`config.mk`:
```
export PLATFORM = asap7
export DESIGN_NAME = cla16_seq_wide_adder_flat
export DESIGN_NICKNAME = d
export VERILOG_FILES = /design/src/rtl/cla16_seq_wide_adder_if.sv /design/src/rtl/cla16_seq_wide_adder.sv /design/src/flat_wrapper.sv
export SDC_FILE = /design/constraint.sdc
export NUM_CORES = 1
export LEC_CHECK = 0
export BUFFER_PORTS_ARGS = -buffer_cell BUFx4_ASAP7_75t_R
export CAP_MARGIN = 5
export CORE_ASPECT_RATIO = 0.75
export CORE_UTILIZATION = 30
export CORNER = BC
export CTS_CLUSTER_DIAMETER = 40
export DETAILED_ROUTE_END_ITERATION = 12
export GPL_TIMING_DRIVEN = 0
export HOLD_SLACK_MARGIN = 5.0
export SLEW_MARGIN = 20
export SYNTH_ARGS = -nofsm -noshare
export SYNTH_HDL_FRONTEND = slang
export SYNTH_SLANG_ARGS = --single-unit
```
`constraint.sdc`:
```
# times in ps, capacitances in fF
create_clock -name clk -period 570 [get_ports clk]
set_clock_uncertainty 15 [all_clocks]
set_input_delay 57 -clock clk [delete_from_list [all_inputs] [get_ports clk]]
set_output_delay 57 -clock clk [all_outputs]
set_load 1 [all_outputs]
```
`src/rtl/cla16_seq_wide_adder_if.sv`:
```
`default_nettype none
// ============================================================================
//  Module   : cla16_seq_wide_adder_if
//  Brief    : Request/response bundle for the sequential wide adder.
//  Revision : 1.0
// ============================================================================
interface cla16_seq_wide_adder_if #(
    parameter int SLICES = 4
);
    localparam int W = 16 * SLICES;

    logic         in_valid;
    logic         in_ready;
    logic [W-1:0] a;
    logic [W-1:0] b;
    logic         sub;
    logic         out_valid;
    logic         out_ready;
    logic [W-1:0] sum;
    logic         cout;
    logic         overflow;
    logic         busy;

    modport master (
        output in_valid, a, b, sub, out_ready,
        input  in_ready, out_valid, sum, cout, overflow, busy
    );

    modport slave (
        input  in_valid, a, b, sub, out_ready,
        output in_ready, out_valid, sum, cout, overflow, busy
    );
endinterface
`default_nettype wire

```
`src/rtl/cla16_seq_wide_adder.sv`:
```
`default_nettype none
// ============================================================================
//  Module   : cla16_seq_wide_adder
//  Brief    : Multi-cycle W=16*SLICES add/sub sharing one 16-bit rippled CLA.
//  Revision : 1.0
// ============================================================================
module cla16_seq_wide_adder #(
    parameter int SLICES = 4
) (
    input  wire logic             clk,
    input  wire logic             rst_n,
    cla16_seq_wide_adder_if.slave bus
);
    localparam int W     = 16 * SLICES;
    localparam int IDX_W = (SLICES > 1) ? $clog2(SLICES) : 1;
    localparam logic [IDX_W-1:0] LAST_IDX = IDX_W'(SLICES - 1);

    localparam logic [1:0] S_IDLE = 2'd0;
    localparam logic [1:0] S_RUN  = 2'd1;
    localparam logic [1:0] S_DONE = 2'd2;

    logic [1:0]       state;
    logic [1:0]       state_nxt;
    logic [IDX_W-1:0] idx;
    logic [W-1:0]     a_reg;
    logic [W-1:0]     b_reg;
    logic [W-1:0]     sum_reg;
    logic             carry_reg;
    logic             cout_reg;
    logic             ovf_reg;
    logic             out_valid_reg;
    logic             in_ready_c;
    logic             busy_c;
    logic             accept;
    logic             result_taken;

    logic [15:0]      add_a;
    logic [15:0]      add_b;
    logic [15:0]      add_s;
    logic             add_cout;
    logic             blk_c [0:4];

    assign accept       = bus.in_valid & in_ready_c;
    assign result_taken = out_valid_reg & bus.out_ready;

    // ------------------------------------------------------------------
    // Control FSM
    // ------------------------------------------------------------------
    always_ff @(posedge clk) begin
        if (!rst_n) begin
            state <= S_IDLE;
        end else begin
            state <= state_nxt;
        end
    end

    always_comb begin
        state_nxt = state;
        case (state)
            S_IDLE:  if (accept)          state_nxt = S_RUN;
            S_RUN:   if (idx == LAST_IDX) state_nxt = S_DONE;
            S_DONE:  if (result_taken)    state_nxt = S_IDLE;
            default:                      state_nxt = S_IDLE;
        endcase
    end

    always_comb begin
        in_ready_c = 1'b0;
        busy_c     = 1'b0;
        case (state)
            S_IDLE:  in_ready_c = 1'b1;
            S_RUN:   busy_c     = 1'b1;
            S_DONE:  busy_c     = 1'b1;
            default: in_ready_c = 1'b0;
        endcase
    end

    // ------------------------------------------------------------------
    // Slice select into the shared adder
    // ------------------------------------------------------------------
    always_comb begin
        add_a = 16'h0000;
        add_b = 16'h0000;
        for (int i = 0; i < SLICES; i++) begin
            if (idx == IDX_W'(i)) begin
                add_a = a_reg[i*16 +: 16];
                add_b = b_reg[i*16 +: 16];
            end
        end
    end

    // ------------------------------------------------------------------
    // Shared 16-bit adder: four 4-bit lookahead groups with rippled
    // group carries (CLARippledAdder16 structure).
    // ------------------------------------------------------------------
    assign blk_c[0] = carry_reg;
    assign add_cout = blk_c[4];

    for (genvar blk = 0; blk < 4; blk++) begin : g_cla_blk
        logic [3:0] p;
        logic [3:0] g;
        logic [3:0] c;

        assign p = add_a[blk*4 +: 4] ^ add_b[blk*4 +: 4];
        assign g = add_a[blk*4 +: 4] & add_b[blk*4 +: 4];

        assign c[0] = blk_c[blk];
        assign c[1] = g[0] | (p[0] & c[0]);
        assign c[2] = g[1] | (p[1] & g[0]) | (p[1] & p[0] & c[0]);
        assign c[3] = g[2] | (p[2] & g[1]) | (p[2] & p[1] & g[0])
                    | (p[2] & p[1] & p[0] & c[0]);
        assign blk_c[blk+1] = g[3] | (p[3] & g[2]) | (p[3] & p[2] & g[1])
                            | (p[3] & p[2] & p[1] & g[0])
                            | (p[3] & p[2] & p[1] & p[0] & c[0]);

        assign add_s[blk*4 +: 4] = p ^ c;
    end

    // ------------------------------------------------------------------
    // Datapath: operand latch, per-slice result write, result flags
    // ------------------------------------------------------------------
    always_ff @(posedge clk) begin
        if (!rst_n) begin
            idx           <= '0;
            carry_reg     <= 1'b0;
            sum_reg       <= '0;
            cout_reg      <= 1'b0;
            ovf_reg       <= 1'b0;
            out_valid_reg <= 1'b0;
        end else begin
            case (state)
                S_IDLE: begin
                    if (accept) begin
                        a_reg     <= bus.a;
                        b_reg     <= bus.sub ? ~bus.b : bus.b;
                        carry_reg <= bus.sub;
                        idx       <= '0;
                    end
                end
                S_RUN: begin
                    for (int i = 0; i < SLICES; i++) begin
                        if (idx == IDX_W'(i)) begin
                            sum_reg[i*16 +: 16] <= add_s;
                        end
                    end
                    carry_reg <= add_cout;
                    if (idx == LAST_IDX) begin
                        // Sign of the result is add_s[15] on the top slice.
                        cout_reg      <= add_cout;
                        ovf_reg       <= (a_reg[W-1] == b_reg[W-1]) &
                                         (add_s[15] != a_reg[W-1]);
                        out_valid_reg <= 1'b1;
                    end else begin
                        idx <= idx + 1'b1;
                    end
                end
                S_DONE: begin
                    if (result_taken) begin
                        out_valid_reg <= 1'b0;
                    end
                end
                default: begin
                    out_valid_reg <= 1'b0;
                end
            endcase
        end
    end

    assign bus.in_ready  = in_ready_c;
    assign bus.busy      = busy_c;
    assign bus.out_valid = out_valid_reg;
    assign bus.sum       = sum_reg;
    assign bus.cout      = cout_reg;
    assign bus.overflow  = ovf_reg;

endmodule
`default_nettype wire

```
`src/flat_wrapper.sv`:
```
// flat-port wrapper written by rule: the top's interface ports become plain ports
module cla16_seq_wide_adder_flat 
#(
    parameter int SLICES = 4
)
  (clk, rst_n, bus_in_valid, bus_a, bus_b, bus_sub, bus_out_ready, bus_in_ready, bus_out_valid, bus_sum, bus_cout, bus_overflow, bus_busy);
  cla16_seq_wide_adder_if #(.SLICES(SLICES)) bus_i ();
  input  wire logic clk;
  input  wire logic rst_n;
  input wire logic [$bits(bus_i.in_valid)-1:0] bus_in_valid;
  input wire logic [$bits(bus_i.a)-1:0] bus_a;
  input wire logic [$bits(bus_i.b)-1:0] bus_b;
  input wire logic [$bits(bus_i.sub)-1:0] bus_sub;
  input wire logic [$bits(bus_i.out_ready)-1:0] bus_out_ready;
  output wire logic [$bits(bus_i.in_ready)-1:0] bus_in_ready;
  output wire logic [$bits(bus_i.out_valid)-1:0] bus_out_valid;
  output wire logic [$bits(bus_i.sum)-1:0] bus_sum;
  output wire logic [$bits(bus_i.cout)-1:0] bus_cout;
  output wire logic [$bits(bus_i.overflow)-1:0] bus_overflow;
  output wire logic [$bits(bus_i.busy)-1:0] bus_busy;
  assign bus_i.in_valid = bus_in_valid;
  assign bus_i.a = bus_a;
  assign bus_i.b = bus_b;
  assign bus_i.sub = bus_sub;
  assign bus_i.out_ready = bus_out_ready;
  assign bus_in_ready = bus_i.in_ready;
  assign bus_out_valid = bus_i.out_valid;
  assign bus_sum = bus_i.sum;
  assign bus_cout = bus_i.cout;
  assign bus_overflow = bus_i.overflow;
  assign bus_busy = bus_i.busy;
  cla16_seq_wide_adder #(.SLICES(SLICES)) u_core (.clk(clk), .rst_n(rst_n), .bus(bus_i));
endmodule
```
=== Yosys cells after proc, flatten, opt, wreduce, memory -nomap -nowiden ===
Index checks and enable logic that the tools add are counted.

* Input port bits: 133
* Latch bits: 0
* Logic and storage cells: 181
* Bits in writable memories: 0
* ROM bits: 0
* Memories kept: 0
* Bits in registers: 200

* Magnitude comparators: 0
* $mul: 0
* Shift operators: 0
* Add/subtract/negate cells: 1
* Divide/modulo/power cells: 0
* Bitwise logic cells: 121
* Equality and inequality tests: 11
* Multiplexer cells: 23
* Reduce and logical (&&, ||, !) cells: 13

{| class="wikitable"
|+ Operator list
! operator !! count
|-
| $mux 16 || 8
|-
| $and 1x1->1 || 67
|-
| $mux 64 || 1
|-
| $not 64->64 || 1
|-
| $or 1x1->1 || 40
|-
| $xor 4x4->4 || 8
|-
| $and 4x4->4 || 4
|-
| $reduce_and 3->1 || 4
|-
| $mux 2 || 5
|-
| $reduce_and 2->1 || 5
|-
| $eq 2x2->1 const B || 3
|-
| $ne 2x1->1 const B || 3
|-
| $pmux 2 s3 || 1
|-
| $mux 1 || 5
|-
| $eq 2x1->1 const B || 2
|-
| $logic_not 2->1 || 2
|-
| $pmux 2 s2 || 1
|-
| $pmux 1 s3 || 1
|-
| $add 2x1->2 const B || 1
|-
| $ne 2x2->1 const B || 1
|-
| $pmux 1 s2 || 1
|-
| $reduce_bool 2->1 || 1
|-
| $reduce_or 2->1 || 1
|-
| $eq 1x1->1 || 1
|-
| 2 further kinds || 2
|}

=== Depth between registers and ports, before layout ===
Gate-level depths: netlist of the first run.

* Depth after elaboration: 20
* Depth in mapped cells: 19

=== Worst setup path before layout of the first run ===
OpenSTA, ideal clock, no wires.

* Path type: flip-flop to flip-flop
* From: register u_core.idx[0]
* To: register u_core.sum_reg[22] (netlist: u_core.bus.sum[22])
* Stages on the path, launching flop included: 19
* Data required time: 544.9 ps
* Arrival: 426.4 ps
* Path slack: 118.5 ps
* Library setup time: 10.1 ps
* Buffers on the path: 5
* Path through: DFFHQNx1 > BUFx12f > BUFx6f > BUFx3 > BUFx3 > BUFx2 > NAND2x1 > OA211x2 > AO21x1 > FAx1 > AOI221x1 > OA21x2 > OA22x2 > FAx1 > INVx1 > FAx1 > FAx1 > OR2x2 > OA211x2

* Word-level cells in the longest chain between the ends: 14
* Elaborated cells between the ends (all ways): 34
* Those cells by class: eq/ne: 3; mux: 8; bitwise: 21; reduce/logical: 2

{| class="wikitable"
|+ RTL lines
! item !! line !! text
|-
| start, declared || cla16_seq_wide_adder.sv:24 || <nowiki>logic [IDX_W-1:0] idx;</nowiki>
|-
| start signal, assigned || cla16_seq_wide_adder.sv:154 || <nowiki>idx <= idx + 1'b1;</nowiki>
|-
| $logic_not 2->1 || cla16_seq_wide_adder.sv:85 || <nowiki>if (idx == IDX_W'(i)) begin</nowiki>
|-
| $mux 16 (4 in series) || cla16_seq_wide_adder.sv:85 ||
|-
| $xor 4x4->4 / $and 4x4->4 (equally long branches) || cla16_seq_wide_adder.sv:104, cla16_seq_wide_adder.sv:105 ||
|-
| $and 1x1->1 (on tied branches) || cla16_seq_wide_adder.sv:112, cla16_seq_wide_adder.sv:113, cla16_seq_wide_adder.sv:114 ||
|-
| $or 1x1->1, or another cell as far along (2 in series) || cla16_seq_wide_adder.sv:112 || <nowiki>assign blk_c[blk+1] = g[3] | (p[3] & g[2]) | (p[3] & p[2] & g[1])</nowiki>
|-
| $or 1x1->1 / $and 1x1->1 (equally long branches) || cla16_seq_wide_adder.sv:113, cla16_seq_wide_adder.sv:114 ||
|-
| $or 1x1->1 || cla16_seq_wide_adder.sv:114 || <nowiki>| (p[3] & p[2] & p[1] & p[0] & c[0]);</nowiki>
|-
| $and 1x1->1 || cla16_seq_wide_adder.sv:109 || <nowiki>assign c[2] = g[1] | (p[1] & g[0]) | (p[1] & p[0] & c[0]);</nowiki>
|-
| $or 1x1->1 || cla16_seq_wide_adder.sv:109 ||
|-
| $xor 4x4->4 (*) || cla16_seq_wide_adder.sv:116 || <nowiki>assign add_s[blk*4 +: 4] = p ^ c;</nowiki>
|-
| via u_core.add_s[6] || cla16_seq_wide_adder.sv:39 || <nowiki>logic [15:0] add_s;</nowiki>
|-
| end signal, assigned by index || cla16_seq_wide_adder.sv:143 || <nowiki>sum_reg[i*16 +: 16] <= add_s;</nowiki>
|-
| end, declared || cla16_seq_wide_adder.sv:27 || <nowiki>logic [W-1:0] sum_reg;</nowiki>
|}

The timed path passes the listed nets; every way through them passes the cells marked *.
A chain may end at the register's enable or synchronous reset.

=== Final worst setup path of the first run ===
* From: register u_core.idx[0]
* To: register u_core.sum_reg[54] (netlist: u_core.bus.sum[54])

Same word-level chain as after synthesis.

==> results of run 1 <==
==> worst min-delay path: cells and delay by family <==
family / cells / cell delay [ps]
buffers and inverters: 1 / 16
AND/OR/NAND/NOR: 1 / 11
AO/OA/AOI/OAI: 1 / 12
==> synthesized netlist by cell type, drive strengths merged, types with 32 or more instances <==
| library cell | instances | area, sq um |
|---|---|---|
| OA211 | 102 | 11.9 |
| INV | 129 | 5.73 |
| XOR2 | 44 | 7.09 |
| AND2 | 32 | 2.86 |
| DFFHQN | 200 | 58.3 |
| NOR2 | 67 | 5.98 |
| AO21 | 80 | 7.00 |
| NAND2 | 146 | 12.8 |
| AND3 | 41 | 3.59 |
| OA21 | 68 | 6.94 |
| BUF | 87 | 7.92 |
| XNOR2 | 35 | 5.61 |
==> metrics by stage <==
stage	instances	power [mW]	setup WS [ps]
after floorplan	1165	1.19	118
after global placement	1545	1.32	36.2
after detailed placement	1545	1.32	33.8
after CTS	1626	1.85	36.4
after global routing	1627	1.90	16.8
final	1627	1.85	35.8
==> area by class of cell <==
cell class / instances / area, sq um / share of cell area
buffer: 87 / 7.92 / 0.0413
inverter: 129 / 5.73 / 0.0299
multi-input combinational: 749 / 83.8 / 0.437
timing repair buffer: 250 / 24.0 / 0.125
tap: 181 / 5.28 / 0.0275
clock buffer: 23 / 5.99 / 0.0312
clock inverter: 8 / 0.787 / 0.00410
sequential: 200 / 58.3 / 0.304
==> metal layers <==
metal / track usage / wire length (um) / up-vias
M1: - / - / 4380
M2: 0.212 / 1910 / 6154
M3: 0.144 / 1790 / 661
M4: 0.0258 / 385 / 126
M5: 0.0223 / 138 / 2
M6: 0 / 0 / 0
M7: 0 / 0 / -
==> logic make-up after synthesis <==
family / after synthesis / share of synthesized area
and+or+nand+nor: 332 / 0.191
adders and majority gates: 15 / 0.0169
xor gates and xnor gates: 79 / 0.0815
DFF: 200 / 0.374
AOI/OAI and AO/OA: 323 / 0.248
buffers and inverters: 216 / 0.0876
==> power breakdown <==
| part | switching (mW) | leakage [nW] | internal [mW] |
|---|---|---|---|
| registers | 0.0549 | 31.0 | 0.647 |
| clock network | 0.227 | 6.52 | 0.305 |
| logic | 0.298 | 91.1 | 0.315 |
==> placed cells by master, fill, tap and decap left out, types with 9 or more instances in the layout <==
cell type	n
AOI21x1	9
NOR2x1	65
AO211x2	27
AND3x1	41
OA211x2	102
NAND2x1	145
OA21x2	68
BUFx16f	16
AO21x1	80
XOR2x2	42
AND2x2	31
FAx1	9
DFFHQNx1	200
BUFx4	199
XNOR2x2	35
OR2x2	27
INVx1	127
BUFx2	123
==> path summary, 6_finish.rpt <==
| check | end | from | slack (ps) | depth (start not counted) |
|---|---|---|---|---|
| worst max-delay path | u_core.bus.sum[54] | u_core.idx[0] | 36 | 18 |
| worst min register to register | u_core.b_reg[17] | u_core.b_reg[17] | 23 | 1 |
| worst max register to register | u_core.bus.sum[54] | u_core.idx[0] | 36 | 18 |
| worst min-delay path | u_core.a_reg[51] | bus_a[51] | 8 | 3 |
==> impl_metrics.env, run 1 <==
export IMPL_clock_latency_ps=65
export IMPL_ys_flop_type="DFFHQNx1"
export IMPL_netlist_area_sq_um=156
export IMPL_maxSlewViolCount=0
export IMPL_cts_tree="built"
export IMPL_run_status="finished, final reports clean"
export IMPL_vias=11300
export IMPL_hold_slack_ps=8.39
export IMPL_rows=72
export IMPL_critPathBufInv=6
export IMPL_routed_wl_mm=4.23
export IMPL_die_area_sq_um=615
export IMPL_avgSynthCellArea_sq_um=0.134
export IMPL_root_buffer="BUFx8"
export IMPL_grt_pass1_wl_mm=6.13
export IMPL_grtUsageTotal=0.0822
export IMPL_numClockSinks=200
export IMPL_path_cells="BUFx12f > BUFx6f > BUFx3 > BUFx3 > BUFx2 > NAND2x1 > OA211x2 > AO21x1 > FAx1 > AOI221x1 > OA21x2 > OA22x2 > FAx1 > INVx1 > FAx1 > FAx1 > OR2x2 > OA211x2"
export IMPL_fin_crit_sh=0.937
export IMPL_powerDensity_nw_per_um2=9620
export IMPL_hpwl_mm=3.39
export IMPL_grt_overflow=0
export IMPL_synth_cell_type_count=45
export IMPL_tns_ps=0
export IMPL_p_leak_nw=129
export IMPL_gp_congestion=0.594
export IMPL_synth_seq_cells=200
export IMPL_io_buffers=199
export IMPL_path_max_fanout=10
export IMPL_async_flop_share=0
export IMPL_die_h_um=21.7
export IMPL_critPathLaunchType="flip-flop"
export IMPL_worst_slew_pin_slew_ps=114
export IMPL_hold_violations=0
export IMPL_pin_count=202
export IMPL_cp_slowest_cell="FAx1"
export IMPL_synth_seq_area_share=0.374
export IMPL_hold_buffers=50
export IMPL_final_layout_size_suffix_gt1_frac=0.497
export IMPL_finalCoreUtilization=0.376
export IMPL_cpMostUsedCell="FAx1"
export IMPL_synthToLayoutAreaGrowth_pct=23.2
export IMPL_fin_crit_ps=534
export IMPL_end_kind="flip-flop"
export IMPL_clk_path_buf_depth=2
export IMPL_finalSetupViolCount=0
export IMPL_drt_iter0_markers=230
export IMPL_synth_nets=1307
export IMPL_synthCells=1165
export IMPL_grt_max_degree=17
export IMPL_fp_coreArea_sq_um=510
export IMPL_cp_required_ps=610
export IMPL_post_cts_resize_count=0
export IMPL_drc=0
export IMPL_critPathTopFamily="adder cells"
export IMPL_cts_htree_levels=4
export IMPL_worst_path_largest_cell_delay_ps=85
export IMPL_place_area_sq_um=181
export IMPL_finalNetCount=1576
export IMPL_synth_warnings=1
export IMPL_critPathKind="reg2reg"
export IMPL_routedWlPerCell_um=2.60
export IMPL_crit_arrival_ps=574
export IMPL_fin_area_sq_um=192
export IMPL_max_slew_margin=0.644
export IMPL_timing_fmax_mhz=1870
export IMPL_start_util=0.305
export IMPL_grt_pass1_vias=10300
export IMPL_irDropWorstVdd_mv=4.30
export IMPL_cts_buffers_inserted=17
export IMPL_ant_nets=0
export IMPL_die_w_um=28.3
export IMPL_diodes=0
export IMPL_clk_pin_slew_ps=12
export IMPL_drv_cap=0
export IMPL_rsz0062_at_grt="no"
export IMPL_fillers=2446
export IMPL_postCtsSetupRepairBufs=0
export IMPL_firstDrtPassIters=4
export IMPL_hp_class="in2reg"
export IMPL_vias_per_cell=6.96
(Power assumes the default switching activity.)
==> run 2, diff against run 1 <==
--- a/config.mk
+++ b/config.mk
@@ -5,12 +5,14 @@
 export SDC_FILE = /design/constraint.sdc
 export NUM_CORES = 1
 export LEC_CHECK = 0
+export ABC_AREA = 1
 export BUFFER_PORTS_ARGS = -buffer_cell BUFx4_ASAP7_75t_R
 export CAP_MARGIN = 5
 export CORE_ASPECT_RATIO = 0.75
 export CORE_UTILIZATION = 30
 export CORNER = BC
 export CTS_CLUSTER_DIAMETER = 40
+export CTS_CLUSTER_SIZE = 30
 export DETAILED_ROUTE_END_ITERATION = 12
 export GPL_TIMING_DRIVEN = 0
 export HOLD_SLACK_MARGIN = 5.0
==> run 2 against run 1 <==
Global-route usage rose by 0.13 points. Critical path depth is the same. Cell area down 2.2%. Clock power is 12% higher. Cell count down 1.2%. Synthesized cell count shrank 3.2%. Synthesized area shrank 4.8%. Setup slack better by 65 ps. Via count down 4.6%. Hold slack lost 2.3 ps. Largest power group unchanged.
==> impl_metrics.env, run 2 <==
export IMPL_tns_ps=0
export IMPL_path_cells="BUFx12f > INVx11 > NAND2x2 > BUFx12f > BUFx12f > OAI22x1 > AO221x1 > FAx1 > INVx1 > OAI21x1 > OAI21x1 > NOR2x1 > OAI21x1 > FAx1 > INVx1 > FAx1 > FAx1 > OA21x2"
export IMPL_yosysMostFrequentCell="DFFHQNx1"
export IMPL_switchingPower_mw=0.641
export IMPL_fp_coreArea_sq_um=491
export IMPL_combPwrFrac=0.320
export IMPL_grt_pass1_vias=10200
export IMPL_vias_per_cell=6.72
export IMPL_vias=10800
export IMPL_max_slew_margin=0.669
export IMPL_ys_flop_type="DFFHQNx1"
export IMPL_worst_path_largest_cell_delay_ps=79
export IMPL_p_clk_frac=0.309
export IMPL_irDropWorstVdd_mv=4.34
export IMPL_cpMostUsedCell="FAx1"
export IMPL_end_kind="flip-flop"
export IMPL_seq_power_share=0.371
export IMPL_drt_iter0_markers=179
export IMPL_clk_path_buf_depth=2
export IMPL_synth_area_leaders="DFFHQNx1 (39%), AO21x1 (9.7%), NOR2x1 (9.3%), XOR2x2 (7.9%), OA21x2 (6.7%)"
export IMPL_finalCoreUtilization=0.382
export IMPL_switching_share=0.332
export IMPL_hpwl_mm=3.20
export IMPL_netlist_area_sq_um=148
export IMPL_routedWlPerCell_um=2.51
export IMPL_finalSetupViolCount=0
export IMPL_die_w_um=27.7
export IMPL_die_area_sq_um=588
export IMPL_ant_nets=0
export IMPL_wl_m4_um=335
export IMPL_diodes=0
export IMPL_p_int_mw=1.29
export IMPL_path_max_fanout=10
export IMPL_start_util=0.302
export IMPL_hold_violations=0
export IMPL_synth_warnings=1
export IMPL_synth_top_area_share=0.393
export IMPL_hold_slack_ps=6.10
export IMPL_fin_crit_sh=0.823
export IMPL_run_status="finished, final reports clean"
export IMPL_fillers=2403
export IMPL_firstDrtPassIters=4
export IMPL_grt_max_degree=20
export IMPL_rows=71
export IMPL_synthTopCellsByCount="DFFHQNx1 (200), AO21x1 (164), NOR2x1 (157), INVx1 (142), OA21x2 (98)"
export IMPL_drc=0
export IMPL_io_buffers=199
export IMPL_fin_crit_ps=469
export IMPL_synth_seq_cells=200
export IMPL_avgSynthCellArea_sq_um=0.131
export IMPL_grtUsageTotal=0.0835
export IMPL_rsz0062_at_grt="no"
export IMPL_async_flop_share=0
export IMPL_p_leak_nw=124
export IMPL_finalNetCount=1558
export IMPL_routed_wl_mm=4.04
export IMPL_grt_overflow=0
export IMPL_synthCells=1128
export IMPL_critPathLaunchType="flip-flop"
export IMPL_maxSlewViolCount=0
export IMPL_cts_tree="built"
export IMPL_synth_seq_area_share=0.393
export IMPL_worst_slew_pin_slew_ps=106
export IMPL_wl_m2_mm=1.78
export IMPL_layout_common_cells="DFFHQNx1 (200), BUFx4 (199), AO21x1 (164)"
export IMPL_yosys_area_top_type="DFFHQNx1"
export IMPL_final_layout_size_suffix_gt1_frac=0.416
export IMPL_critPathBufInv=6
export IMPL_cp_required_ps=613
export IMPL_synthToLayoutAreaGrowth_pct=26.5
export IMPL_die_h_um=21.3
export IMPL_numClockSinks=200
export IMPL_postCtsSetupRepairBufs=0
export IMPL_cp_slowest_cell="FAx1"
export IMPL_synth_nets=1270
export IMPL_synth_cell_type_count=35
export IMPL_grt_pass1_wl_mm=5.94
export IMPL_root_buffer="BUFx8"
export IMPL_crit_arrival_ps=512
export IMPL_timing_fmax_mhz=2130
export IMPL_drv_cap=0
export IMPL_cts_buffers_inserted=17
export IMPL_powerDensity_nw_per_um2=10300
export IMPL_clk_pin_slew_ps=13
export IMPL_gp_congestion=0.573
export IMPL_critPathTopFamily="adder cells"
export IMPL_cts_htree_levels=4
export IMPL_pin_count=202
export IMPL_clock_latency_ps=71
export IMPL_final_common_cell="DFFHQNx1"
export IMPL_hp_class="in2reg"
export IMPL_critPathKind="reg2reg"
export IMPL_wl_m3_mm=1.79
-- run 2: changes by cell type in the layout (fill, tap and decap cells not counted), moves of 27 or more --
cell,previous run,this run
AO211x2,27,0
NAND2x1,145,35
NOR2x1,65,157
OA211x2,102,0
AND3x1,41,3
OAI21x1,8,39
OA21x2,68,98
AOI21x1,9,40
AO21x1,80,164
XOR2x2,42,73
-- run 2: metrics by stage --
step | power [mW] | worst slack, ps | cell area [sq um] | std cells
2_1_floorplan | 1.21 | 168 | 148 | 1128
3_3_place_gp | 1.34 | 104 | 174 | 1505
3_5_place_dp | 1.34 | 106 | 174 | 1505
4_1_cts | 1.93 | 105 | 187 | 1604
5_1_grt | 1.98 | 77.2 | 188 | 1607
6_report | 1.93 | 101 | 188 | 1607
-- run 2: area by class of cell --
type	count	area, sq um	area share
clock inverter	11	2.36	0.0126
sequential	200	58.3	0.311
tap	178	5.19	0.0277
buffer	71	6.55	0.0349
inverter	145	6.56	0.0350
clock buffer	21	6.33	0.0337
multi-input combinational	712	76.9	0.410
timing repair buffer	269	25.4	0.135
-- run 2: what timing repair did --
item | CTS | global route
setup endpoints to repair | 0 | 0
hold endpoints to repair | 64 | 4
hold buffers | 67 | 3
resized for setup | 0 | 0
-- run 2: power groups by stage --
stage	sequential, mW	clock (mW)	combinational (mW)
after floorplan	0.722	0	0.484
after global placement	0.732	0	0.606
after detailed placement	0.732	0	0.609
after CTS	0.717	0.597	0.621
after global routing	0.720	0.615	0.647
final	0.716	0.595	0.617
-- run 2: metal layers --
metal	vias to the layer above	GRT usage	part of all wire
M7	-	0	0
M6	0	0	0
M5	0	0.0214	0.032
M4	146	0.0262	0.083
M3	584	0.153	0.44
M2	5893	0.208	0.44
M1	4177	-	-
-- run 2: worst reg2reg max path, delay by kind of cell, from the launching register on --
| kind | cells | stage delay, ps |
|---|---|---|
| compound gates | 6 | 114 |
| fa+ha+maj | 4 | 146 |
| buf+inv | 6 | 107 |
| flops | 1 | 45 |
| simple gates | 2 | 29 |
-- run 2: cells by family (layout without fill, tap and decap cells) --
family                   count (synthesis)  after routing  share of synthesized area
flip-flops                             200            200                      0.393
buffers and inverters                  216            517                     0.0884
AND/OR/NAND/NOR                        237            237                      0.149
AO/OA/AOI/OAI                          382            382                      0.266
XOR/XNOR                                84             84                     0.0910
adder cells (fa/ha/maj)                  9              9                     0.0124
-- run 2: worst paths after layout --
| check | end | slack [ps] | depth (start not counted) | start |
|---|---|---|---|---|
| worst max register to register | u_core.bus.sum[22] | 101 | 18 | u_core.idx[0] |
| worst max-delay path | u_core.bus.sum[22] | 101 | 18 | u_core.idx[0] |
| worst min register to register | u_core.bus.out_valid | 29 | 1 | u_core.bus.out_valid |
| worst min-delay path | u_core.a_reg[36] | 6 | 3 | bus_a[36] |
==> run 3, diff against run 2 <==
--- a/config.mk
+++ b/config.mk
@@ -5,7 +5,7 @@
 export SDC_FILE = /design/constraint.sdc
 export NUM_CORES = 1
 export LEC_CHECK = 0
-export ABC_AREA = 1
+export ABC_AREA = 0
 export BUFFER_PORTS_ARGS = -buffer_cell BUFx4_ASAP7_75t_R
 export CAP_MARGIN = 5
 export CORE_ASPECT_RATIO = 0.75
==> constraint.sdc (replaced) <==
# times in ps, capacitances in fF
create_clock -name clk -period 480 [get_ports clk]
set_clock_uncertainty 15 [all_clocks]
set_input_delay 48 -clock clk [delete_from_list [all_inputs] [get_ports clk]]
set_output_delay 48 -clock clk [all_outputs]
set_load 1 [all_outputs]
==> run 3 against run 2 <==
Core utilization increased by 1.0 points. First-iteration DRC count increased by 44%. Cell area increased by 6.7%. Clock-buffer cell count increased by 2. Critical path type unchanged.
==> impl_metrics.env, run 3 (synthesis results as in run 1) <==
export IMPL_vias_per_cell=6.81
export IMPL_clk_path_buf_depth=2
export IMPL_cpMostUsedCell="OA211x2"
export IMPL_io_buffers=199
export IMPL_firstDrtPassIters=4
export IMPL_timing_fmax_mhz=2180
export IMPL_drc=0
export IMPL_maxSlewViolCount=0
export IMPL_grt_busiest_layer="M2"
export IMPL_hp_class="in2reg"
export IMPL_vias=11900
export IMPL_clk_pin_slew_ps=12
export IMPL_clock_latency_ps=65
export IMPL_fp_coreArea_sq_um=510
export IMPL_globalRoutem4Util=0.0238
export IMPL_path_max_fanout=28
export IMPL_gp_congestion=0.594
export IMPL_worst_slew_pin_slew_ps=117
export IMPL_synthToLayoutAreaGrowth_pct=28.6
export IMPL_irDropWorstVdd_mv=5.04
export IMPL_fin_crit_ps=459
export IMPL_critPathKind="reg2reg"
export IMPL_final_layout_size_suffix_gt1_frac=0.534
export IMPL_routedWlPerCell_um=2.45
export IMPL_pin_count=202
export IMPL_drt_iter0_markers=258
export IMPL_crit_arrival_ps=495
export IMPL_cts_buffers_inserted=17
export IMPL_end_kind="flip-flop"
export IMPL_power_mw=2.23
export IMPL_routed_wl_mm=4.27
export IMPL_path_cells="BUFx12f > BUFx6f > BUFx3 > NAND2x1 > OA211x2 > AO21x1 > FAx1 > AOI221x1 > OA211x2 > AO221x1 > BUFx6f > FAx1 > MAJx2 > INVx1 > MAJx2 > XOR2x2 > OA211x2"
export IMPL_cp_required_ps=516
export IMPL_grtUsageTotal=0.0831
export IMPL_numClockSinks=200
export IMPL_die_area_sq_um=615
export IMPL_worst_path_largest_cell_delay_ps=46
export IMPL_layout_common_cells="BUFx2 (236), DFFHQNx1 (200), BUFx4 (199)"
export IMPL_final_common_cell="BUFx2"
export IMPL_root_buffer="BUFx8"
export IMPL_rsz0062_at_grt="no"
export IMPL_use_m3=0.150
export IMPL_run_status="finished, final reports clean"
export IMPL_hold_violations=0
export IMPL_cts_htree_levels=4
export IMPL_p_leak_nw=134
export IMPL_reg2reg_depth=17
export IMPL_finalNetCount=1691
export IMPL_grt_pass1_vias=10900
export IMPL_cts_tree="built"
export IMPL_grt_overflow=0
export IMPL_finalSetupViolCount=0
export IMPL_rows=72
export IMPL_ant_nets=0
export IMPL_hpwl_mm=3.39
export IMPL_die_h_um=21.7
export IMPL_grt_util_m2=0.213
export IMPL_holdPathStages=3
export IMPL_grt_max_degree=20
export IMPL_diodes=0
export IMPL_fin_crit_sh=0.956
export IMPL_critPathLaunchType="flip-flop"
export IMPL_die_w_um=28.3
export IMPL_grt_pass1_wl_mm=6.25
export IMPL_start_util=0.305
export IMPL_powerDensity_nw_per_um2=11100
export IMPL_post_cts_resize_count=0
export IMPL_tns_ps=0
export IMPL_hold_slack_ps=7.80
export IMPL_fillers=2467
export IMPL_cp_slowest_cell="DFFHQNx1"
export IMPL_drv_cap=0
export IMPL_max_slew_margin=0.633
[run 3: changes by cell type in the layout (fill, tap and decap cells not counted), sizes merged, moves of 31 or more]
cell,before,now
OAI21,39,8
AND3,3,41
NOR2,160,67
AO21,164,80
NAND2,44,146
OA211,0,102
BUF,361,475
AOI21,40,9
[run 3: layout make-up]
class                   instances  area, sq um  share of cell area
multi-input cells             749         83.8               0.418
flip-flops and latches        200         58.3               0.291
repair buffers                367         32.6               0.163
plain buffers                  85         7.76              0.0387
clock buffers                  23         5.99              0.0299
inverters                     129         5.73              0.0286
well taps                     181         5.28              0.0264
clock inverters                 8        0.787             0.00393
[run 3: stage by stage]
| step | cell area [sq um] | cells | util | setup slack [ps] |
|---|---|---|---|---|
| floorplan | 156 | 1165 | - | 28.5 |
| global placement | 181 | 1545 | 0.355 | -53.8 |
| detailed placement | 181 | 1545 | 0.355 | -56.2 |
| CTS | 200 | 1740 | 0.392 | 11.6 |
| global route | 200 | 1742 | 0.392 | 11.1 |
| finish | 200 | 1742 | 0.392 | 20.9 |
[run 3: power by group]
part | leakage (nW) | switching (mW) | internal, mW
Combinational | 96.0 | 0.362 | 0.400
Sequential | 31.0 | 0.0653 | 0.768
Clock | 6.52 | 0.270 | 0.363
Total | 134 | 0.697 | 1.53
[run 3: repair_timing]
| action | CTS | global route |
|---|---|---|
| setup endpoints to repair | 16 | 7 |
| hold buffers | 162 | 3 |
| setup buffers | 3 | 0 |
| endpoints found under the hold margin | 112 | 3 |
| pin swaps | 4 | 0 |
[run 3: worst max-delay path: cells and delay by family, from the launching register on]
kind | cells | cell delay, ps
buffers and inverters | 5 | 93
flip-flops | 1 | 46
AND/OR/NAND/NOR | 1 | 8
AO/OA/AOI/OAI | 6 | 143
adder cells (fa/ha/maj) | 4 | 101
XOR/XNOR | 1 | 29
[run 3: path summary, 6_finish.rpt]
kind                    start                  to  slack, ps
max             u_core.idx[0]  u_core.bus.sum[27]         21
min reg2reg  u_core.b_reg[17]    u_core.b_reg[17]         23
max reg2reg     u_core.idx[0]  u_core.bus.sum[27]         21
min              bus_in_valid     u_core.state[0]          8
[run 3: metal layers]
| layer | part of all wire | wire [um] |
|---|---|---|
| M7 | 0 | 0 |
| M6 | 0.00023 | 1 |
| M5 | 0.030 | 126 |
| M4 | 0.085 | 361 |
| M3 | 0.43 | 1840 |
| M2 | 0.45 | 1940 |
